## src/rtl/sipo_if.sv

```systemverilog
// Receive-side serial/parallel bundle between the SPI slave control logic and the SIPO.
// The master side drives the serial line and reads back the parallel word.
interface sipo_if #(
    parameter int WIDTH = 10
);
    logic             MOSI;
    logic [WIDTH-1:0] rx_data;

    modport master (
        output MOSI,
        input  rx_data
    );

    modport slave (
        input  MOSI,
        output rx_data
    );
endinterface

```

## src/rtl/sipo.sv

```systemverilog
// MSB-first serial-in/parallel-out register for the SPI slave receive path.
// Shifts on every clock edge; word framing is left to the external bit counter.
module sipo #(
    parameter int WIDTH = 10
) (
    input  logic  clk,
    input  logic  rst_n,
    sipo_if.slave bus
);

    logic [WIDTH-1:0] shreg;

    // Newest bit enters at bit 0, so the first bit of a word ends up at the top.
    generate
        if (WIDTH == 1) begin : g_single
            always_ff @(posedge clk or negedge rst_n) begin
                if (!rst_n) begin
                    shreg <= '0;
                end else begin
                    shreg <= bus.MOSI;
                end
            end
        end else begin : g_multi
            always_ff @(posedge clk or negedge rst_n) begin
                if (!rst_n) begin
                    shreg <= '0;
                end else begin
                    shreg <= {shreg[WIDTH-2:0], bus.MOSI};
                end
            end
        end
    endgenerate

    assign bus.rx_data = shreg;

endmodule

```

## src/flat_wrapper.sv

```systemverilog
// flat-port wrapper written by rule: the top's interface ports become plain ports
module sipo_flat 
#(
    parameter int WIDTH = 10
)
  (clk, rst_n, bus_MOSI, bus_rx_data);
  sipo_if #(.WIDTH(WIDTH)) bus_i ();
  input  logic clk;
  input  logic rst_n;
  input wire logic [$bits(bus_i.MOSI)-1:0] bus_MOSI;
  output wire logic [$bits(bus_i.rx_data)-1:0] bus_rx_data;
  assign bus_i.MOSI = bus_MOSI;
  assign bus_rx_data = bus_i.rx_data;
  sipo #(.WIDTH(WIDTH)) u_core (.clk(clk), .rst_n(rst_n), .bus(bus_i));
endmodule
```

## config.mk

```make
export PLATFORM = asap7
export DESIGN_NAME = sipo_flat
export DESIGN_NICKNAME = d
export VERILOG_FILES = /design/src/rtl/sipo_if.sv /design/src/rtl/sipo.sv /design/src/flat_wrapper.sv
export SDC_FILE = /design/constraint.sdc
export NUM_CORES = 1
export LEC_CHECK = 0
export BUFFER_PORTS_ARGS = -buffer_cell BUFx2_ASAP7_75t_R
export CORE_AREA = 1.5 1.5 5.6 5.8
export CORNER = BC
export DETAILED_ROUTE_END_ITERATION = 16
export DIE_AREA = 0 0 7.1 7.3
export GPL_ROUTABILITY_DRIVEN = 0
export GPL_TIMING_DRIVEN = 0
export PLACE_DENSITY_LB_ADDON = 0.25
export SYNTH_ARGS = -nofsm -noshare
export SYNTH_HDL_FRONTEND = slang
export SYNTH_SLANG_ARGS = --single-unit
```

## constraint.sdc

```tcl
# times in ps, capacitances in fF
create_clock -name clk -period 80 [get_ports clk]
set_input_delay 8 -clock clk [delete_from_list [all_inputs] [get_ports clk]]
set_output_delay 8 -clock clk [all_outputs]
set_load 2 [all_outputs]
```

==> run_results.csv, run 1 <==
group,metric,value,unit
yosys,yosysSeqAreaShare,0.831,
drt,drc_errors,0,
yosys,synth-simple-area-share,0,
sta,relSlewSlack,0.902,
pwr,p_switching,0.0900,mW
die,chipHeight,7.30,um
die,io_pins,13,
yosys,netlist_area,4.56,um2
setup_path,critPathLaunchType,"flip-flop",
setup_path,crit_path_end_kind,"output pin",
yosys,yosysTopAreaCell,"DFFASRHQNx1",
pwr,p_leak,3.69,nW
yosys,synth_xor_area_frac,0,
final_layout,mostFrequentLayoutCells,"INVx3 (10), BUFx2 (10), BUFx6f (10), DFFASRHQNx1 (10), TIEHIx1 (10)",
pwr,intPower,0.244,mW
yosys,synth_comb_area_leader,"buffers and inverters",
placed_design,hpwl,57.7,um
outcome,violations,"negative setup slack",
final_layout,multi_input_gates,0,
final_layout,num-nets-final,59,
global_routing,grtUsageTotal,0.0226,
sta,finalHoldViolations,0,
setup_path,reg2reg_depth,3,
yosys,synth_compound_area_frac,0,
placed_design,port_buffers,12,
yosys,netlist_instances,21,
clock_network,cts.sinks,10,
job,maxCapViolations,0,
sta,report.final.slew_viol_count,0,
yosys,synth_top_cell_area_share,0.831,
worst_hold_path,hold_path_class,"in2async",
die,fp.coreArea,16.4,um2
global_routing,grt_max_degree,11,
yosys,syn_area_per_cell,0.217,um2
clock_network,root_buffer,"BUFx2",
final_layout,largest_register_ff_count,10,
sta,fin_ws,-23.4,ps
outcome,status,"finished with violations",
die,num_rows,15,
drt,vias_per_cell,3.44,
clock_network,numCtsBuffers,3,
clock_network,clkLatencyLatePin,28,ps
sta,post-route-min-period,103,ps
yosys,yosysWarnings,1,
pwr,peakVddDrop,9.13,mV
die,dieArea,51.8,um2
setup_path,critPathRequiredTime,72,ps
drt,wirelength,79,um
drt,detail-route-antenna-nets,0,
pwr,seqPwrFrac,0.496,
pwr,pwr-share-comb,0.186,
clock_network,clk_pin_slew,12,ps
drt,drt_iter0_drc,9,
sta,rsz0062_at_grt,"yes",
placed_design,pre_cts_slack,6.40,ps
global_routing,grt_pass1_wl,128,um
die,chipWidth,7.10,um
final_layout,drive_gt1_frac,0.630,
yosys,synth_seq_cells,10,
final_layout,syn_to_final_growth,83.4,%
final_layout,design_area,8.37,um2
yosys,yosysUniqueCellTypes,3,
clock_network,htreeDepth,1,
yosys,synth_area_leaders,"DFFASRHQNx1 (83%), INVx3 (16%), TIEHIx1 (0.96%)",
drt,vias,289,
pwr,swShare,0.269,
global_routing,grt_overflow,0,
die,initial_utilization,0.278,
sta,post-route-period-util,1.29,
drt,wire_per_inst,0.940,um
final_layout,n_fill_cell,90,
pwr,p_per_area,39900,nW/um2
drt,dr.pass1.iters,3,
final_layout,num_antenna_cells,0,
final_layout,multi_input_area,0,um2
setup_path,critPathKind,"reg2out",
sta,finalSetupViolCount,12,
clock_network,cts_tree,"built",
pwr,p_clk_frac,0.318,
sta,worst_pin_slew,31.5,ps
sta,fmaxAchievable,9670,MHz
setup_path,cp_max_fo,2,
setup_path,cp.arrival,95,ps
sta,finClkSkew,1.20,ps
clock_network,clockBufferDepth,2,
global_routing,grt_pass1_vias,281,
yosys,synthAdderAreaFrac,0,
placed_design,placed_area,6.71,um2
-- critical path: stages (launching register included) --
cell,delay (ps)
DFFASRHQNx1,46
INVx3,9
BUFx6f,12
-- power groups by stage --
stage	registers, mW	logic (mW)	clock network [mW]
CTS	0.166	0.0603	0.110
finish	0.166	0.0622	0.106
global route	0.166	0.0653	0.118
floorplan	0.169	0.0172	0
global placement	0.169	0.0352	0
detailed placement	0.169	0.0352	0
-- kinds of logic (layout without fill, tap and decap cells) --
kind of cell | Yosys count | in the layout
buffers and inverters | 10 | 34
other | 1 | 10
DFF | 10 | 10
-- cell usage after synthesis --
| cell | number |
|---|---|
| DFFASRHQNx1 | 10 |
| INVx3 | 10 |
| TIEHIx1 | 1 |
-- what timing repair did --
item | in CTS | in global routing
endpoints found under the hold margin | 11 | 1
gates resized for setup | 20 | 0
setup buffers | 3 | 2
hold buffers | 4 | 1
setup endpoints to repair | 10 | 12
-- final timing paths --
check | from | endpoint | slack (ps)
min reg2reg | u_core.bus.rx_data[1] | u_core.bus.rx_data[2] | 36
max in group asynchronous | rst_n | u_core.bus.rx_data[5] | 68
min | rst_n | u_core.bus.rx_data[0] | 1
max reg2reg | u_core.bus.rx_data[5] | u_core.bus.rx_data[6] | -9
min in group clk | bus_MOSI | u_core.bus.rx_data[0] | 14
max | u_core.bus.rx_data[6] | bus_rx_data[6] | -23
-- area by class of cell --
class                 instances  area, um2  share of cell area
Inverter                     10      0.729              0.0871
Timing Repair Buffer         21       2.32               0.277
Tie cell                     10      0.437              0.0523
Clock buffer                  3      0.219              0.0261
Sequential cell              10       3.79               0.453
Tap cell                     30      0.875               0.105
-- metrics by stage --
stage / utilization / setup TNS, ps / power (mW) / hold WS [ps] / cells
floorplan: - / 0 / 0.186 / -8.90 / 30
global placement: 0.409 / 0 / 0.204 / 9.10 / 72
detailed placement: 0.409 / 0 / 0.204 / 9.24 / 72
CTS: 0.500 / -233 / 0.336 / 0.834 / 82
global route: 0.510 / -280 / 0.349 / 0.539 / 84
finish: 0.510 / -234 / 0.334 / 1.13 / 84
-- routing by layer --
| layer | up-vias | routed length [um] | part of all wire | GRT usage |
|---|---|---|---|---|
| M7 | - | 0 | 0 | 0 |
| M6 | 0 | 0 | 0 | 0 |
| M5 | 0 | 5 | 0.063 | 0.0195 |
| M4 | 9 | 13 | 0.16 | 0.0251 |
| M3 | 22 | 34 | 0.43 | 0.0359 |
| M2 | 150 | 26 | 0.33 | 0.0341 |
| M1 | 108 | - | - | - |
(Power assumes the default switching activity.)
==> run 2: changes to the inputs <==
==> constraint.sdc (replaced) <==
# times in ps, capacitances in fF
create_clock -name clk -period 100 [get_ports clk]
set_input_delay 10 -clock clk [delete_from_list [all_inputs] [get_ports clk]]
set_output_delay 10 -clock clk [all_outputs]
set_load 2 [all_outputs]
==> run 2 against run 1 <==
The run still ends with negative setup slack unresolved. Largest power group unchanged. Clock skew about the same. Critical path type unchanged. Largest cell class unchanged. Power down 20%. Non-clock buffer count stayed put.
==> run_results.csv, run 2 (same netlist as run 1, synthesis figures left out) <==
group,metric,value,unit
outcome,status,"finished with violations",
outcome,violations,"negative setup slack",
clock_network,clk_pin_slew,12,ps
die,chipHeight,7.30,um
global_routing,grt_overflow,0,
die,fp.coreArea,16.4,um2
setup_path,r2r_start,"u_core.bus.rx_data[6]",
sta,report.final.slew_viol_count,0,
drt,wl_m2,27,um
sta,fmaxAchievable,9480,MHz
clock_network,root_buffer,"BUFx2",
pwr,peakVddDrop,7.31,mV
pwr,p_per_area,31900,nW/um2
die,io_pins,13,
setup_path,path_cells,"INVx3 > BUFx6f",
sta,tns,-44.1,ps
die,chipWidth,7.10,um
setup_path,r2r_end,"u_core.bus.rx_data[7]",
clock_network,clkLatencyLatePin,28,ps
clock_network,numCtsBuffers,3,
setup_path,critPathLaunchType,"flip-flop",
final_layout,regArea,3.79,um2
die,num_rows,15,
setup_path,critical-path-top-delay-family,"flip-flops",
drt,wire_per_inst,0.940,um
pwr,p_leak,3.71,nW
drt,drc_errors,0,
setup_path,critPathRequiredTime,90,ps
clock_network,clockBufferDepth,2,
drt,wirelength,79,um
global_routing,grt_pass1_vias,281,
worst_hold_path,hold_path_class,"in2async",
sta,finalHoldViolations,0,
final_layout,multi_input_area,0,um2
global_routing,grt_pass1_wl,128,um
final_layout,num_antenna_cells,0,
clock_network,htreeDepth,1,
drt,dr.pass1.iters,3,
setup_path,cp_max_fo,2,
setup_path,slowest_delay,46,ps
final_layout,drive_gt1_frac,0.630,
final_layout,fin_util,0.511,
setup_path,critPathSlowestCell,"DFFASRHQNx1",
final_layout,num-nets-final,59,
sta,post-route-period-util,1.06,
final_layout,largest_register_ff_count,10,
placed_design,port_buffers,12,
sta,rsz0062_at_grt,"yes",
final_layout,n_fill_cell,92,
setup_path,cp.arrival,96,ps
final_layout,syn_to_final_growth,83.7,%
global_routing,grt_max_degree,11,
sta,fin_ws,-5.51,ps
setup_path,reg2reg_depth,3,
global_routing,grtUsageTotal,0.0226,
drt,vias_per_cell,3.46,
drt,drt_iter0_drc,9,
die,dieArea,51.8,um2
clock_network,cts.sinks,10,
drt,detail-route-antenna-nets,0,
sta,finalSetupViolCount,10,
sta,finClkSkew,1.20,ps
job,maxCapViolations,0,
setup_path,critPathKind,"reg2out",
sta,post-route-min-period,106,ps
drt,dr_wl_m3,34,um
sta,worst_pin_slew,31.5,ps
die,initial_utilization,0.278,
setup_path,crit_path_end_kind,"output pin",
drt,routed-wl-m4,12,um
final_layout,mostFrequentLayoutCells,"INVx3 (10), BUFx6f (10), DFFASRHQNx1 (10), TIEHIx1 (10), BUFx2 (9)",
setup_path,r2r_slack,8,ps
drt,vias,291,
sta,relSlewSlack,0.902,
final_layout,multi_input_gates,0,
clock_network,cts_tree,"built",
setup_path,cp.buffers_inverters,2,
placed_design,hpwl,57.7,um
==> run 2: layout make-up <==
class,count,share of cell area
timing repair buffer,21,0.278
clock buffer,3,0.0261
tie,10,0.0522
inverter,10,0.0870
tap,30,0.104
sequential,10,0.452
==> run 2: repair_timing <==
item,in CTS,in global routing
hold buffers,4,0
setup buffers,3,2
gates resized for setup,20,0
endpoints found under the hold margin,11,0
setup endpoints to repair,10,10
==> run 2: per-stage QoR <==
step           instances  hold slack [ps]  cell area (um2)  setup WS (ps)  power, mW
5_1_grt               84             1.87             8.38          -9.50      0.280
6_report              84             3.13             8.38          -5.51      0.268
3_5_place_dp          72             11.2             6.71           24.4      0.163
3_3_place_gp          72             11.1             6.71           24.7      0.163
2_1_floorplan         30            -6.90             4.96           34.4      0.149
4_1_cts               82             2.83             8.21          -6.48      0.269
==> run 2: worst max-delay path by stage <==
stage                          startpoint  depth (start not counted)  slack [ps]                     to
floorplan           u_core.bus.rx_data[0]                          1          34  u_core.bus.rx_data[1]
global placement    u_core.bus.rx_data[7]                          2          25         bus_rx_data[7]
detailed placement  u_core.bus.rx_data[1]                          2          24         bus_rx_data[1]
CTS                 u_core.bus.rx_data[1]                          2          -6         bus_rx_data[1]
global route        u_core.bus.rx_data[6]                          2          -9         bus_rx_data[6]
finish              u_core.bus.rx_data[6]                          2          -6         bus_rx_data[6]
==> run 2: tightest hold or removal path, stage by stage <==
cell and delay [ps]:
BUFx2 10, BUFx2 11, BUFx2 22
==> run 2: where the power goes <==
group | internal [mW] | total [mW] | switching, mW
Combinational | 0.0288 | 0.0501 | 0.0212
Clock | 0.0403 | 0.0851 | 0.0447
Sequential | 0.127 | 0.133 | 0.00605
Total | 0.196 | 0.268 | 0.0720
==> run 2: per-layer routing <==
layer / share of wire / vias to the layer above / track usage
M2: 0.34 / 152 / 0.0341
M1: - / 108 / -
M4: 0.15 / 9 / 0.0251
M6: 0 / 0 / 0
M7: 0 / - / 0
M3: 0.43 / 22 / 0.0359
M5: 0.063 / 0 / 0.0195
==> run 3: changes to the inputs <==
==> constraint.sdc (replaced) <==
# times in ps, capacitances in fF
create_clock -name clk -period 100 [get_ports clk]
set_input_delay 5 -clock clk [delete_from_list [all_inputs] [get_ports clk]]
set_output_delay 5 -clock clk [all_outputs]
set_load 2 [all_outputs]
==> run 3 against run 2 <==
The flow still finishes with violations (negative setup slack). Hold slack better by 6.6 ps. Maximum frequency is 4.9% higher. Global-route usage hardly changed. Critical path depth stayed put. Highest routed layer unchanged.
==> run_results.csv, run 3 (same netlist as run 1, synthesis figures left out) <==
group,metric,value,unit
sta,relSlewSlack,0.902,
outcome,status,"finished with violations",
die,chipHeight,7.30,um
drt,wirelength,81,um
setup_path,path_cells,"INVx3 > BUFx6f",
final_layout,multi_input_area,0,um2
final_layout,layoutNonFillerInstCount,86,
setup_path,crit_path_end_kind,"output pin",
die,chipWidth,7.10,um
drt,dr.pass1.iters,3,
final_layout,mostFrequentLayoutCell,"BUFx2",
pwr,intPower,0.197,mW
pwr,p_clk_frac,0.316,
drt,vias_per_cell,3.45,
sta,finalHoldViolations,0,
die,initial_utilization,0.278,
final_layout,design_area,8.53,um2
pwr,p_switching,0.0725,mW
die,dieArea,51.8,um2
die,io_pins,13,
global_routing,grt_overflow,0,
drt,detail-route-antenna-nets,0,
sta,tns,-0.880,ps
clock_network,htreeDepth,1,
setup_path,r2r_slack,8,ps
final_layout,mostFrequentLayoutCells,"BUFx2 (11), INVx3 (10), BUFx6f (10), DFFASRHQNx1 (10), TIEHIx1 (10)",
setup_path,slowest_delay,46,ps
clock_network,clockBufferDepth,2,
global_routing,grt_pass1_vias,292,
final_layout,num_antenna_cells,0,
pwr,pwr-share-comb,0.192,
pwr,peakVddDrop,7.32,mV
final_layout,fin_util,0.520,
die,num_rows,15,
global_routing,grt_max_degree,11,
sta,fin_ws,-0.564,ps
global_routing,grt_pass1_wl,131,um
outcome,violations,"negative setup slack",
sta,fmaxAchievable,9940,MHz
pwr,seqPwrFrac,0.492,
setup_path,critPathKind,"reg2out",
placed_design,port_buffers,12,
clock_network,cts.sinks,10,
drt,wire_per_inst,0.942,um
clock_network,clk_pin_slew,12,ps
setup_path,critical-path-top-delay-family,"flip-flops",
setup_path,critPathLaunchType,"flip-flop",
pwr,swShare,0.269,
pwr,p_leak,3.80,nW
setup_path,critPathSlowestCell,"DFFASRHQNx1",
pwr,p_per_area,31600,nW/um2
sta,finalSetupViolCount,2,
drt,vias,297,
setup_path,cp_max_fo,2,
setup_path,cp.buffers_inverters,2,
sta,worst_pin_slew,31.5,ps
setup_path,reg2reg_depth,3,
sta,rsz0062_at_grt,"yes",
setup_path,cp.arrival,96,ps
die,fp.coreArea,16.4,um2
final_layout,syn_to_final_growth,86.9,%
clock_network,numCtsBuffers,3,
clock_network,root_buffer,"BUFx2",
sta,finClkSkew,1.20,ps
sta,post-route-period-util,1.01,
setup_path,critPathRequiredTime,95,ps
global_routing,grtUsageTotal,0.0230,
placed_design,hpwl,57.7,um
setup_path,r2r_start,"u_core.bus.rx_data[6]",
final_layout,num-nets-final,61,
drt,drt_iter0_drc,9,
job,maxCapViolations,0,
final_layout,drive_gt1_frac,0.643,
sta,report.final.slew_viol_count,0,
clock_network,clkLatencyLatePin,28,ps
sta,post-route-min-period,101,ps
setup_path,r2r_end,"u_core.bus.rx_data[7]",
clock_network,cts_tree,"built",
final_layout,multi_input_gates,0,
worst_hold_path,hold_path_class,"in2async",
placed_design,dp_cells,72,
drt,drc_errors,0,
final_layout,largest_register_ff_count,10,
placed_design,placed_area,6.71,um2
pwr,power,0.269,mW
[run 3: metrics by stage]
| stage | worst slack [ps] | hold WS, ps |
|---|---|---|
| 2_1_floorplan | 34.4 | -11.9 |
| 3_3_place_gp | 29.7 | 6.10 |
| 3_5_place_dp | 29.4 | 6.24 |
| 4_1_cts | -1.48 | 9.12 |
| 5_1_grt | -4.50 | 9.05 |
| 6_report | -0.564 | 9.75 |
[run 3: cell type report]
cell class | count | area [um2]
timing repair buffer | 23 | 2.48
inverter | 10 | 0.729
fill | 92 | 7.87
sequential | 10 | 3.79
clock buffer | 3 | 0.219
tie | 10 | 0.437
tap | 30 | 0.875
[run 3: worst reg2reg max path, delay by kind of cell (launching register included)]
kind | cells | stage delay [ps]
buffers and inverters | 3 | 33
DFF | 1 | 46
[run 3: power by group through the flow]
stage	Sequential, mW	Clock (mW)	Combinational, mW
4_1_cts	0.133	0.0880	0.0476
6_report	0.133	0.0851	0.0518
3_3_place_gp	0.135	0	0.0282
5_1_grt	0.133	0.0945	0.0543
2_1_floorplan	0.135	0	0.0137
3_5_place_dp	0.135	0	0.0282
[run 3: what timing repair did]
| action | in CTS | in global routing |
|---|---|---|
| gates resized for setup | 17 | 3 |
| setup buffers | 3 | 2 |
| setup endpoints to repair | 9 | 10 |
| hold buffers | 6 | 0 |
| endpoints found under the hold margin | 11 | 0 |
[run 3: worst max path at each step]
| stage | startpoint | to | cells past startpoint |
|---|---|---|---|
| global placement | u_core.bus.rx_data[7] | bus_rx_data[7] | 2 |
| detailed placement | u_core.bus.rx_data[1] | bus_rx_data[1] | 2 |
| global route | u_core.bus.rx_data[6] | bus_rx_data[6] | 2 |
| finish | u_core.bus.rx_data[6] | bus_rx_data[6] | 2 |
| floorplan | u_core.bus.rx_data[0] | u_core.bus.rx_data[1] | 1 |
| CTS | u_core.bus.rx_data[1] | bus_rx_data[1] | 2 |
[run 3: per-layer routing]
| metal | up-vias | global-route usage | wire, um |
|---|---|---|---|
| M7 | - | 0 | 0 |
| M6 | 0 | 0 | 0 |
| M5 | 0 | 0.0195 | 5 |
| M4 | 9 | 0.0268 | 14 |
| M3 | 22 | 0.0359 | 34 |
| M2 | 154 | 0.0349 | 26 |
| M1 | 112 | - | - |
